### src/rtl/divisor_mantiza_pkg.sv
// rtl/divisor_mantiza_pkg.sv - shared widths and FSM encoding for the mantissa divider
package divisor_mantiza_pkg;

    localparam int N_MANTIZA_PKG  = 8;
    localparam int ANCHO_COCIENTE = N_MANTIZA_PKG + 2;
    localparam int ANCHO_RESTO    = N_MANTIZA_PKG + 2;
    localparam int ANCHO_CUENTA   = $clog2(ANCHO_COCIENTE);

    typedef enum logic [1:0] {
        IDLE = 2'd0,
        CALC = 2'd1,
        DONE = 2'd2
    } estado_t;

endpackage

### src/rtl/etapa_resta_restauradora.sv
// rtl/etapa_resta_restauradora.sv - one combinational restoring-division step
module etapa_resta_restauradora #(
    parameter int ANCHO = 10
) (
    input  logic [ANCHO-2:0] i_resto,
    input  logic             i_bit,
    input  logic [ANCHO-2:0] i_divisor,
    output logic [ANCHO-2:0] o_resto,
    output logic             o_bit_cociente
);

    logic [ANCHO-1:0] w_desplazado;
    logic [ANCHO-2:0] w_resta;

    // The incoming remainder is always below the divisor, so the shifted value
    // needs one extra bit for the compare, while the difference (again below
    // the divisor) fits in the narrower width.
    always_comb begin
        w_desplazado   = {i_resto, i_bit};
        w_resta        = w_desplazado[ANCHO-2:0] - i_divisor;
        o_bit_cociente = (w_desplazado >= {1'b0, i_divisor});
        o_resto        = o_bit_cociente ? w_resta : w_desplazado[ANCHO-2:0];
    end

endmodule

### src/rtl/divisor_mantiza.sv
// rtl/divisor_mantiza.sv - iterative (1.m1)/(1.m2) mantissa divider; option DIVISOR_MANTIZA_INEXACTO_EN adds o_inexacto
module divisor_mantiza
    import divisor_mantiza_pkg::*;
#(
    parameter int N_MANTIZA = N_MANTIZA_PKG
) (
    input  logic                 i_clock,
    input  logic                 i_reset_n,
    input  logic                 i_start,
    input  logic [N_MANTIZA-1:0] i_mantiza_1,
    input  logic [N_MANTIZA-1:0] i_mantiza_2,
    output logic                 o_ready,
    output logic                 o_valid,
    output logic [N_MANTIZA-1:0] o_mantiza,
    output logic                 o_aviso_exponente
`ifdef DIVISOR_MANTIZA_INEXACTO_EN
    ,
    output logic                 o_inexacto
`endif
);

    localparam logic [ANCHO_CUENTA-1:0] ULTIMA_CUENTA = ANCHO_CUENTA'(ANCHO_COCIENTE - 1);

    estado_t                    r_estado;
    estado_t                    w_estado_sig;
    logic [N_MANTIZA-1:0]       r_dividendo_alto;
    logic [N_MANTIZA:0]         r_divisor;
    logic [ANCHO_RESTO-2:0]     r_resto;
    logic [ANCHO_RESTO-1:0]     r_numerador;
    logic [ANCHO_COCIENTE-2:0]  r_cociente;
    logic [ANCHO_CUENTA-1:0]    r_cuenta;

    logic [ANCHO_RESTO-2:0]     w_resto_actual;
    logic [ANCHO_RESTO-2:0]     w_resto_sig;
    logic                       w_bit_q;
    logic [ANCHO_COCIENTE-1:0]  w_cociente;
    logic                       w_ultima;

    // The leading N numerator bits are below the divisor, so their all-zero
    // quotient steps are folded into the first step by seeding the remainder
    // with them; the remaining N+2 steps each emit one real quotient bit.
    always_comb begin
        w_resto_actual = (r_cuenta == '0) ? {1'b0, r_dividendo_alto} : r_resto;
        w_cociente     = {r_cociente, w_bit_q};
        w_ultima       = (r_cuenta == ULTIMA_CUENTA);
    end

    etapa_resta_restauradora #(
        .ANCHO (ANCHO_RESTO)
    ) u_etapa (
        .i_resto        (w_resto_actual),
        .i_bit          (r_numerador[ANCHO_RESTO-1]),
        .i_divisor      (r_divisor),
        .o_resto        (w_resto_sig),
        .o_bit_cociente (w_bit_q)
    );

    // State register
    always_ff @(posedge i_clock or negedge i_reset_n) begin
        if (!i_reset_n) begin
            r_estado <= IDLE;
        end else begin
            r_estado <= w_estado_sig;
        end
    end

    // Next-state and handshake outputs
    always_comb begin
        w_estado_sig = r_estado;
        o_ready      = 1'b0;
        o_valid      = 1'b0;
        case (r_estado)
            IDLE: begin
                o_ready = 1'b1;
                if (i_start) begin
                    w_estado_sig = CALC;
                end
            end
            CALC: begin
                if (w_ultima) begin
                    w_estado_sig = DONE;
                end
            end
            DONE: begin
                o_valid      = 1'b1;
                w_estado_sig = IDLE;
            end
            default: begin
                w_estado_sig = IDLE;
            end
        endcase
    end

    // Operand latch, iteration registers and normalized result
    always_ff @(posedge i_clock or negedge i_reset_n) begin
        if (!i_reset_n) begin
            r_dividendo_alto  <= '0;
            r_divisor         <= '0;
            r_resto           <= '0;
            r_numerador       <= '0;
            r_cociente        <= '0;
            r_cuenta          <= '0;
            o_mantiza         <= '0;
            o_aviso_exponente <= 1'b0;
`ifdef DIVISOR_MANTIZA_INEXACTO_EN
            o_inexacto        <= 1'b0;
`endif
        end else begin
            case (r_estado)
                IDLE: begin
                    if (i_start) begin
                        r_dividendo_alto <= {1'b1, i_mantiza_1[N_MANTIZA-1:1]};
                        r_divisor        <= {1'b1, i_mantiza_2};
                        r_numerador      <= {i_mantiza_1[0], {(ANCHO_RESTO-1){1'b0}}};
                        r_resto          <= '0;
                        r_cociente       <= '0;
                        r_cuenta         <= '0;
                    end
                end
                CALC: begin
                    r_resto     <= w_resto_sig;
                    r_cociente  <= w_cociente[ANCHO_COCIENTE-2:0];
                    r_numerador <= r_numerador << 1;
                    r_cuenta    <= r_cuenta + 1'b1;
                    if (w_ultima) begin
                        if (w_cociente[ANCHO_COCIENTE-1]) begin
                            o_mantiza         <= w_cociente[ANCHO_COCIENTE-2:1];
                            o_aviso_exponente <= 1'b0;
                        end else begin
                            o_mantiza         <= w_cociente[ANCHO_COCIENTE-3:0];
                            o_aviso_exponente <= 1'b1;
                        end
`ifdef DIVISOR_MANTIZA_INEXACTO_EN
                        o_inexacto <= (w_resto_sig != '0) ||
                                      (w_cociente[ANCHO_COCIENTE-1] && w_cociente[0]);
`endif
                    end
                end
                default: begin
                end
            endcase
        end
    end

endmodule
### config.mk
export PLATFORM = asap7
export DESIGN_NAME = divisor_mantiza
export DESIGN_NICKNAME = d
export VERILOG_FILES = /design/src/rtl/divisor_mantiza_pkg.sv /design/src/rtl/etapa_resta_restauradora.sv /design/src/rtl/divisor_mantiza.sv
export SDC_FILE = /design/constraint.sdc
export NUM_CORES = 1
export LEC_CHECK = 0
export BUFFER_PORTS_ARGS = -buffer_cell BUFx2_ASAP7_75t_R
export CAP_MARGIN = 0
export CORE_MARGIN = 1
export CORE_UTILIZATION = 50
export CORNER = WC
export CTS_BUF_LIST = BUFx16f_ASAP7_75t_R
export CTS_CLUSTER_DIAMETER = 15
export CTS_CLUSTER_SIZE = 20
export DETAILED_ROUTE_END_ITERATION = 10
export PLACE_DENSITY = 0.73
export SYNTH_ARGS = -nofsm -noshare
export SYNTH_HDL_FRONTEND = slang
export SYNTH_HIERARCHICAL = 1
export SYNTH_MINIMUM_KEEP_SIZE = 0
export SYNTH_SLANG_ARGS = --single-unit
### constraint.sdc
# times in ps, capacitances in fF
create_clock -name i_clock -period 1524 [get_ports i_clock]
set_clock_uncertainty 5 [all_clocks]
set_input_delay 381 -clock i_clock [delete_from_list [all_inputs] [get_ports i_clock]]
set_output_delay 381 -clock i_clock [all_outputs]
set_load 3 [all_outputs]
* After elaboration in Yosys (flattened, before gate mapping) *
Index checks and enable logic that the tools add are counted.

cells by class
  equality and inequality tests = 5
  $lt $le $gt $ge = 1
  reduce and logical (&&, ||, !) cells = 7
  muxes and demuxes = 16
  add/subtract/negate cells = 2

operators with widths
  cell                                                  number
  case mux 9 bit (2 select lines)                       2
  two-way mux 9 bit                                     3
  case mux 10 bit (2 select lines)                      1
  >= comparator 10 x 9 -> 1 bit                         1
  two-way mux 10 bit                                    1
  subtractor 9 bit                                      1
  two-way mux 8 bit                                     1
  case mux 4 bit (2 select lines)                       1
  AND reduction 2 bit                                   4
  adder 4 x 1 -> 4 bit (second input constant)          1
  equality test 4 bit (second input constant)           1
  logical NOT 4 bit                                     1
  two-way mux 2 bit                                     2
  two-way mux 4 bit                                     1
  != test 2 bit (second input constant)                 2
  case mux 2 bit (2 select lines)                       1
  two-way mux 1 bit                                     3
  equality test 2 x 1 -> 1 bit (second input constant)  1
  equality test 2 bit (second input constant)           1
  logical NOT 2 bit                                     1
  nonzero test 2 bit                                    1

word-level totals
  input bits = 19
  output and inout bits = 11
  flip-flop bits (word level) = 60

* Depth between registers and ports, before layout *
Gate-level depths: netlist of run 1.

  depth in word-level cells = 5
  mapped depth = 16

* By module *
Netlist of run 1, hierarchy kept.

modules (own cells, without submodules)
  module                    area each (um^2)  instances  cells each
  divisor_mantiza           34.817            1          228
  etapa_resta_restauradora  12.174            1          107

* Worst setup path before layout of run 1 *
OpenSTA, ideal clock, no wires.

  path kind = register to register
  start point = register r_cuenta[2]
  end point = register o_mantiza[0]
  clock period less this slack = 747.0 ps
  setup time = 34.3 ps
  setup slack = 777.0 ps
  cell stages (with the launch flop) = 17
  arrival = 707.7 ps
  path buffers = 2
  required time = 1,484.7 ps
  path through = DFFASRHQNx1 AND4x1 BUFx2 BUFx2 OA21x2 INVx1 FAx1 INVx1 MAJx2 AOI211x1 OAI21x1 AND2x2 INVx1 AND2x2 AO21x1 OR2x2 OA21x2

between the ends
  word-level cells in the longest chain between the ends = 4
  elaborated cells between the ends (all ways) = 6
  those cells by class = 1 x order compare; 1 x eq/ne; 2 x mux; 2 x reduce/logical

RTL lines
  item                           line                            RTL
  from (decl)                    divisor_mantiza.sv:31           logic [ANCHO_CUENTA-1:0] r_cuenta;
  from (signal assigned)         divisor_mantiza.sv:124          r_cuenta <= r_cuenta + 1'b1;
  logical NOT 4 bit              divisor_mantiza.sv:43           w_resto_actual = (r_cuenta == '0) ? {1'b0, r_dividendo_alto} : r_resto;
  two-way mux 9 bit              divisor_mantiza.sv:43
  named net w_resto_actual[0]    divisor_mantiza.sv:33           logic [ANCHO_RESTO-2:0] w_resto_actual;
  >= comparator 10 x 9 -> 1 bit  etapa_resta_restauradora.sv:21  o_bit_cociente = (w_desplazado >= {1'b0, i_divisor});
  named net w_bit_q              divisor_mantiza.sv:35           logic w_bit_q;
  two-way mux 8 bit              divisor_mantiza.sv:126          if (w_cociente[ANCHO_COCIENTE-1]) begin
  to (signal assigned)           divisor_mantiza.sv:127          o_mantiza <= w_cociente[ANCHO_COCIENTE-2:1];
  to (signal assigned)           divisor_mantiza.sv:130          o_mantiza <= w_cociente[ANCHO_COCIENTE-3:0];
  to (decl)                      divisor_mantiza.sv:14           output logic [N_MANTIZA-1:0] o_mantiza,

The timed path passes the listed nets, and every way through them passes these cells.
A chain may end at the register's enable or synchronous reset.

* Worst setup path after layout of run 1 *
Same ends and word-level chain as after synthesis.

==> run_results.csv, run 1 <==
group,metric,value,unit
global_route,overflow,0,
power_and_ir_drop,p_leak,0.474,µW
global_route,first_global_vias,2956,
global_route,grt_first_pass_wirelength,1310,µm
yosys,netlist_instances,335,
clocking,cts_tree,"built",
die,fp-row-count,35,
layout,final_common_cell,"INVx1",
layout,syn2layout_area_growth,13.6,%
sta,period_minus_slack,806,ps
yosys,yosysWarnings,33,
critical_path,crit_family,"simple AND/OR/NAND/NOR gates",
die,core,91.3,µm²
yosys,yosysSeqAreaShare,40.3,%
layout,nNetsFinal,417,
clocking,postCtsHoldBufs,0,
sta,final.setup.tns,0,ps
clocking,clk_pin_slew,18,ps
sta,hold_viol_final,0,
clocking,cts_sinks,50,
layout,final_cell_mix,"52 x INVx1, 50 x DFFASRHQNx1, 50 x TIEHIx1",
critical_path,crit_slowest_cell,"AND4x1",
power_and_ir_drop,irDropWorstVdd,1.33,mV
clocking,cts_buffers,5,
routing,finalWirelength,786,µm
critical_path,worst-path-buf-inv,3,
layout,n_antenna_cell,0,
layout,seq_area,19.0,µm²
routing,vias,3136,
place,place_congestion,0.566,
routing,drt_iter0_drc,69,
sta,slew_violations,0,
critical_path,cp_slowest_stage_delay,148,ps
clocking,cts_setup_buffers,0,
routing,ant_nets,0,
critical_path,cp_common_cell,"INVx1",
place,portBuffers,29,
critical_path,crit_type,"reg2reg",
critical_path,crit_path_end_kind,"flip-flop",
layout,multi_input_area,23.4,µm²
die,dieWidth,11.7,µm
place,dp_hpwl,587,µm
routing,vias_per_cell,6.70,
critical_path,startpoint_type,"flip-flop",
clocking,cts_resized,0,
critical_path,crit_required,1544,ps
flow_run,max_cap_violations,0,
die,die-area,137,µm²
clocking,clk_latency,58,ps
critical_path,path_max_fanout,17,
power_and_ir_drop,power_density,4750,nW/µm²
routing,drc_errors,0,
yosys,netlist_area,47.0,µm²
sta,slew_headroom,27.0,%
yosys,synth_area_per_cell,0.140,µm²
die,fp.dieH,11.7,µm
yosys,synthDistinctLibCells,42,
layout,nFillCells,497,
die,initial_core_util,51.4,%
yosys,postSynthRegisterBits,50,
die,ios,30,
sta,setup_violations,0,
routing,wl_per_cell,1.68,µm
clocking,cts_root_buffer,"BUFx16f",
global_route,grt_usage,7.20,%
power_and_ir_drop,total_power,254,µW
outcome,status,"complete, no violations",
global_route,grt_max_degree,29,
sta,rsz0062_at_grt,"false",
routing,dr.pass1.iters,4,
sta,worst_slew_pin_slew,234,ps
clocking,htreeDepth,2,
layout,drive_gt1_share,30.2,%
critical_path,arrival,826,ps
critical_path,crit_chain,"AND4x1 > OA21x2 > INVx1 > FAx1 > INVx1 > MAJx2 > AOI211x1 > OAI21x1 > AND2x2 > INVx1 > AND2x2 > AO21x1 > OR2x2 > OA21x2",
sta,clock.fmax,1.24,GHz
sta,finalCritPeriodShare,52.9,%
worst_hold_path,hp-class,"reg2reg",
clocking,clockBufferDepth,2,
## synthesized netlist by cell type (all sizes together)
cell       count  area [µm²]
OR5            1       0.117
OR3            3       0.262
AOI21          5       0.583
TIEHI          1      0.0437
OA211          3       0.350
NAND3          2       0.321
AND4           4       0.423
INV           54        2.39
AO221          3       0.452
OR4            2       0.204
AO21          41        3.63
AO211          3       0.700
OA21          13        1.33
AO22           2       0.262
OA31           3       0.656
FA             1       0.204
XOR2           7        1.12
XNOR2          6       0.977
MAJ            3       0.394
AO32          12        1.40
NOR2          10       0.875
OAI21          5       0.583
DFFASRHQN     50        19.0
OR2            7       0.612
AOI221         1       0.204
AND3           4       0.350
NAND2         17        1.55
AND2          26        2.27
NOR3           1       0.160
AO31           3       0.700
AOI211         9        1.57
BUF           25        2.17
OAI22          8        1.17
## where the power goes
group | internal [µW] | total (µW) | leakage [µW] | switching (µW)
Clock | 18.7 | 31.3 | 0.0402 | 12.5
Sequential | 50.4 | 61.8 | 0.114 | 11.2
Combinational | 80.9 | 161 | 0.320 | 79.4
## per-stage QoR
step,hold slack (ps),setup WS [ps],area [µm²],utilization (%),std cells
after global placement,87.7,733,51.3,56.1,460
final,87.7,718,53.4,58.4,468
after CTS,87.8,722,53.4,58.4,468
after floorplan,83.7,777,49.1,-,384
after detailed placement,87.8,725,51.3,56.1,460
after global routing,90.6,692,53.4,58.4,468
## logic make-up after synthesis
family | Yosys count | synth area share (%)
AOI/OAI and AO/OA | 111 | 28.9
buffers and inverters | 79 | 9.71
and+or+nand+nor | 77 | 15.2
DFF | 50 | 40.3
xor gates and xnor gates | 13 | 4.47
adders and majority gates | 4 | 1.27
other | 1 | 0.0931
## final timing paths
check                                          startpoint                        end  slack, ps  cells after the start
max in group asynchronous                       i_reset_n    r_cuenta[3]$_DFFE_PN0P_        995                      2
worst max register to register    r_cuenta[2]$_DFFE_PN0P_   o_mantiza[0]$_DFFE_PN0P_        718                     14
worst max-delay path              r_cuenta[2]$_DFFE_PN0P_   o_mantiza[0]$_DFFE_PN0P_        718                     14
worst min register to register  r_cociente[7]$_DFFE_PN0P_  r_cociente[8]$_DFFE_PN0P_         88                      1
min in group asynchronous                       i_reset_n   r_divisor[2]$_DFFE_PN0P_        344                      1
worst min-delay path            r_cociente[7]$_DFFE_PN0P_  r_cociente[8]$_DFFE_PN0P_         88                      1
## cell type report
cell class | instances | area share, %
clock buffers | 5 | 3.00
clock inverters | 3 | 0.956
inverters | 54 | 4.48
multi-input cells | 205 | 43.9
flip-flops and latches | 50 | 35.5
well taps | 70 | 3.82
tie cells | 50 | 4.10
repair buffers | 31 | 4.23
## registers in the layout (all words and copies together) (netlist names)
name               cells
r_cuenta               4
r_estado               2
r_cociente             9
r_resto                9
r_dividendo_alto       7
o_mantiza              8
r_divisor              9
r_numerador            1
o_aviso_exponente      1
## per-layer routing
metal  wire (µm)  track usage [%]  vias to the layer above  part of all wire, %
M3           396             14.9                      139                   50
M7             0                0                        -                    0
M6             0                0                        0                    0
M1             -                -                     1196                    -
M4            62             1.88                       18                  7.9
M5            14             1.40                        0                  1.8
M2           312             16.9                     1783                   40
No activity file was read; power rests on OpenSTA's default activity.
==> inputs of run 2 (changes only) <==
- clock period: 1524 -> 800 ps (I/O delays scaled with it)
==> run_results.csv, run 2 (synthesis results as in run 1) <==
group,metric,value,unit
sta,rsz0062_at_grt,"false",
critical_path,crit_type,"reg2reg",
sta,final.setup.tns,0,ps
die,fp.dieH,11.7,µm
die,ios,30,
routing,drt_iter0_drc,60,
power_and_ir_drop,clkPwrFrac,12.3,%
clocking,cts_root_buffer,"BUFx16f",
critical_path,crit_required,821,ps
power_and_ir_drop,p_leak,0.478,µW
routing,ant_nets,0,
die,die-area,137,µm²
global_route,overflow,0,
die,fp-row-count,35,
power_and_ir_drop,power_density,9040,nW/µm²
power_and_ir_drop,irDropWorstVdd,3.04,mV
layout,fin_util,58.7,%
critical_path,startpoint_type,"flip-flop",
global_route,grt_usage,7.49,%
sta,finalCritPeriodShare,95.7,%
sta,period_minus_slack,766,ps
critical_path,worst-path-buf-inv,2,
routing,finalWirelength,798,µm
layout,drive_gt1_share,30.7,%
place,portBuffers,29,
power_and_ir_drop,p_seq_share,23.8,%
critical_path,cp_slowest_stage_delay,110,ps
die,core,91.3,µm²
sta,slew_headroom,32.4,%
layout,n_antenna_cell,0,
die,initial_core_util,51.4,%
power_and_ir_drop,p_sw_share,40.8,%
layout,nFillCells,493,
sta,clock.fmax,1.31,GHz
sta,worst_slew_pin_slew,216,ps
place,dp_hpwl,598,µm
layout,top_regs,"r_cociente (9), r_divisor (9), r_resto (9)",
layout,final_cell_mix,"52 x INVx1, 50 x DFFASRHQNx1, 50 x TIEHIx1",
routing,dr.pass1.iters,4,
clocking,cts_setup_buffers,0,
clocking,clk_pin_slew,19,ps
global_route,grt_first_pass_wirelength,1350,µm
sta,setup_violations,0,
place,place_congestion,0.539,
layout,nNetsFinal,420,
critical_path,crit_path_end_kind,"flip-flop",
routing,wl_per_cell,1.69,µm
sta,hold_viol_final,0,
layout,final_common_cell,"INVx1",
routing,drc_errors,0,
clocking,cts_sinks,50,
critical_path,crit_slowest_cell,"DFFASRHQNx1",
clocking,htreeDepth,2,
clocking,cts_tree,"built",
sta,slew_violations,0,
critical_path,path_max_fanout,13,
worst_hold_path,hp-class,"reg2reg",
global_route,first_global_vias,2950,
critical_path,crit_chain,"AND4x1 > BUFx3 > NAND2x1 > OA21x2 > XOR2x2 > OR4x1 > AOI211x1 > OAI21x1 > AND2x2 > INVx1 > AND2x2 > AO21x1 > OR2x2 > OA21x2",
routing,vias_per_cell,6.63,
clocking,clockBufferDepth,2,
outcome,status,"complete, no violations",
die,dieWidth,11.7,µm
layout,syn2layout_area_growth,14.1,%
routing,vias,3121,
global_route,grt_max_degree,33,
clocking,cts_buffers,5,
power_and_ir_drop,switchingPower,198,µW
clocking,postCtsHoldBufs,0,
flow_run,max_cap_violations,0,
critical_path,arrival,787,ps
critical_path,crit_family,"simple AND/OR/NAND/NOR gates",
power_and_ir_drop,comb_power_share,63.9,%
power_and_ir_drop,intPower,287,µW
clocking,clk_latency,58,ps
clocking,cts_resized,0,
==> run 2: cell types whose count changed in the layout (fill, tap and decap cells not counted) <==
cell / before / now
BUFx2: 31 / 33
BUFx3: 0 / 1
==> run 2: power groups by stage <==
stage	clock network, µW	logic [µW]	registers, µW
floorplan	0	297	113
finish	59.6	310	115
global placement	0	306	116
global route	61.9	324	117
detailed placement	0	309	117
CTS	60.2	310	116
==> run 2: area by class of cell <==
| class | instances | area [µm²] | area share [%] |
|---|---|---|---|
| multi-input cells | 205 | 23.4 | 43.7 |
| clock buffers | 5 | 1.60 | 2.99 |
| inverters | 54 | 2.39 | 4.46 |
| tie cells | 50 | 2.19 | 4.08 |
| repair buffers | 34 | 2.49 | 4.65 |
| clock inverters | 3 | 0.510 | 0.952 |
| well taps | 70 | 2.04 | 3.81 |
| flip-flops and latches | 50 | 19.0 | 35.4 |
==> run 2: final timing paths <==
check | startpoint | to | slack (ps) | cells after the start
max in group asynchronous | i_reset_n | o_aviso_exponente$_DFFE_PN0P_ | 445 | 2
min reg2reg | r_cociente[7]$_DFFE_PN0P_ | r_cociente[8]$_DFFE_PN0P_ | 88 | 1
max | r_cuenta[1]$_DFFE_PN0P_ | o_mantiza[0]$_DFFE_PN0P_ | 34 | 14
max reg2reg | r_cuenta[1]$_DFFE_PN0P_ | o_mantiza[0]$_DFFE_PN0P_ | 34 | 14
min | r_cociente[7]$_DFFE_PN0P_ | r_cociente[8]$_DFFE_PN0P_ | 88 | 1
min in group asynchronous | i_reset_n | r_dividendo_alto[4]$_DFFE_PN0P_ | 181 | 1
==> run 2: worst register-to-register path, delay by kind of cell, from the launching register on <==
kind / cells / stage delay (ps)
AND/OR/NAND/NOR: 6 / 288
AO/OA/AOI/OAI: 5 / 195
XOR/XNOR: 1 / 52
flip-flops: 1 / 110
buffers and inverters: 2 / 85
==> run 2: metal layers <==
metal  track usage, %  wire [µm]  up-vias  part of all wire, %
M1                  -          -     1203                    -
M2               17.4        306     1736                   38
M3               15.7        401      158                   50
M4               1.91         71       24                  8.9
M5               1.49         18        0                  2.3
M6                  0          0        0                    0
M7                  0          0        -                    0
==> run 2: through the flow <==
step	total power, µW	setup slack [ps]	std cells	hold WS [ps]	cell area, µm²
floorplan	410	53.0	384	83.7	49.1
global placement	422	62.3	463	87.2	51.5
detailed placement	425	39.2	463	87.1	51.5
CTS	486	37.8	471	86.1	53.6
global route	504	11.3	471	86.5	53.6
finish	485	34.2	471	87.7	53.6
==> inputs of run 3 (changes only) <==
- clock period: 800 -> 858 ps (I/O delays scaled with it)
==> run_results.csv, run 3 (synthesis results as in run 1) <==
group,metric,value,unit
outcome,status,"complete, no violations",
layout,drive_gt1_share,30.5,%
global_route,first_global_vias,2888,
power_and_ir_drop,switchingPower,186,µW
sta,worst_slew_pin_slew,207,ps
power_and_ir_drop,comb_power_share,63.7,%
global_route,overflow,0,
flow_run,max_cap_violations,0,
die,dieWidth,11.7,µm
routing,vias,3042,
layout,final_common_cell,"INVx1",
routing,vias_per_cell,6.47,
clocking,cts_sinks,50,
layout,seq_area,19.0,µm²
sta,hold_viol_final,0,
sta,period_minus_slack,792,ps
clocking,cts_root_buffer,"BUFx16f",
global_route,grt_max_degree,31,
critical_path,crit_path_end_kind,"flip-flop",
power_and_ir_drop,p_sw_share,41.0,%
global_route,grt_first_pass_wirelength,1310,µm
clocking,htreeDepth,2,
layout,nNetsFinal,419,
power_and_ir_drop,clkPwrFrac,12.5,%
critical_path,rrSetupSlack,66,ps
clocking,cts_buffers,5,
critical_path,startpoint_type,"flip-flop",
power_and_ir_drop,p_leak,0.478,µW
sta,rsz0062_at_grt,"false",
critical_path,crit_required,879,ps
worst_hold_path,hp-class,"reg2reg",
routing,ant_nets,0,
die,die-area,137,µm²
global_route,grt_usage,7.26,%
layout,top_regs,"r_cociente (9), r_divisor (9), r_resto (9)",
power_and_ir_drop,irDropWorstVdd,3.00,mV
critical_path,crit_type,"reg2reg",
place,dp_hpwl,598,µm
routing,drc_errors,0,
clocking,clockBufferDepth,2,
clocking,clk_pin_slew,19,ps
critical_path,path_max_fanout,12,
clocking,clk_latency,58,ps
sta,slew_headroom,35.4,%
sta,final.setup.tns,0,ps
sta,setup_violations,0,
layout,nFillCells,493,
sta,whs,89.0,ps
sta,finalCritPeriodShare,92.3,%
layout,multi_input_area,23.4,µm²
layout,final_cell_mix,"52 x INVx1, 50 x DFFASRHQNx1, 50 x TIEHIx1",
die,core,91.3,µm²
die,ios,30,
power_and_ir_drop,power_density,8490,nW/µm²
power_and_ir_drop,p_seq_share,23.9,%
clocking,postCtsHoldBufs,0,
layout,syn2layout_area_growth,13.6,%
routing,dr.pass1.iters,4,
clocking,cts_resized,0,
routing,finalWirelength,785,µm
sta,slew_violations,0,
sta,clock.fmax,1.26,GHz
die,fp.dieH,11.7,µm
critical_path,arrival,813,ps
place,place_congestion,0.556,
layout,n_antenna_cell,0,
place,portBuffers,29,
routing,wl_per_cell,1.67,µm
clocking,cts_tree,"built",
clocking,cts_setup_buffers,0,
routing,drt_iter0_drc,62,
die,initial_core_util,51.4,%
power_and_ir_drop,intPower,267,µW
die,fp-row-count,35,
==> run 3: through the flow <==
step,power [µW],cells,area [µm²],worst slack [ps],util [%]
6_report,453,470,53.4,66.1,58.4
5_1_grt,470,470,53.4,45.0,58.4
4_1_cts,454,470,53.4,76.9,58.4
3_5_place_dp,396,462,51.4,80.6,56.3
3_3_place_gp,395,462,51.4,95.4,56.3
2_1_floorplan,383,384,49.1,111,-
==> run 3: metal layers <==
layer | GRT usage (%) | vias to the layer above | wire length, µm | part of all wire (%)
M6 | 0 | 0 | 0 | 0
M1 | - | 1200 | - | -
M3 | 14.6 | 127 | 389 | 50
M2 | 17.2 | 1696 | 315 | 40
M7 | 0 | - | 0 | 0
M4 | 2.15 | 19 | 61 | 7.8
M5 | 1.61 | 0 | 19 | 2.4
==> run 3: critical path, cell delays in order (launching register included) <==
cell         delay, ps
DFFASRHQNx1        117
AND4x1              93
BUFx2               78
OA21x2              60
XOR2x2              54
OR4x1               69
AOI211x1            47
OAI21x1             48
AND2x2              53
INVx1               20
AND2x2              31
AO21x1              23
OR2x2               27
OA21x2              32
==> run 3: power groups by stage <==
stage	Combinational, µW	Clock, µW	Sequential, µW
after floorplan	277	0	105
after global placement	286	0	109
after detailed placement	287	0	109
after CTS	288	57.1	108
after global routing	301	59.1	110
final	289	56.4	108
==> run 3: cell type report <==
type / count / share of cell area (%)
Multi-Input combinational cell: 205 / 43.9
Sequential cell: 50 / 35.5
Timing Repair Buffer: 33 / 4.51
Inverter: 54 / 4.48
Tie cell: 50 / 4.10
Tap cell: 70 / 3.83
Clock buffer: 5 / 3.01
Clock inverter: 3 / 0.656
==> run 3: path summary, 6_finish.rpt <==
kind,start,end,cells past startpoint
setup / recovery,r_cuenta[2]$_DFFE_PN0P_,o_mantiza[0]$_DFFE_PN0P_,13
hold / removal,r_cociente[7]$_DFFE_PN0P_,r_cociente[7]$_DFFE_PN0P_,1
setup reg to reg,r_cuenta[2]$_DFFE_PN0P_,o_mantiza[0]$_DFFE_PN0P_,13
hold reg to reg,r_cociente[7]$_DFFE_PN0P_,r_cociente[7]$_DFFE_PN0P_,1
max in group asynchronous,i_reset_n,r_cociente[4]$_DFFE_PN0P_,2
min in group asynchronous,i_reset_n,r_divisor[1]$_DFFE_PN0P_,1
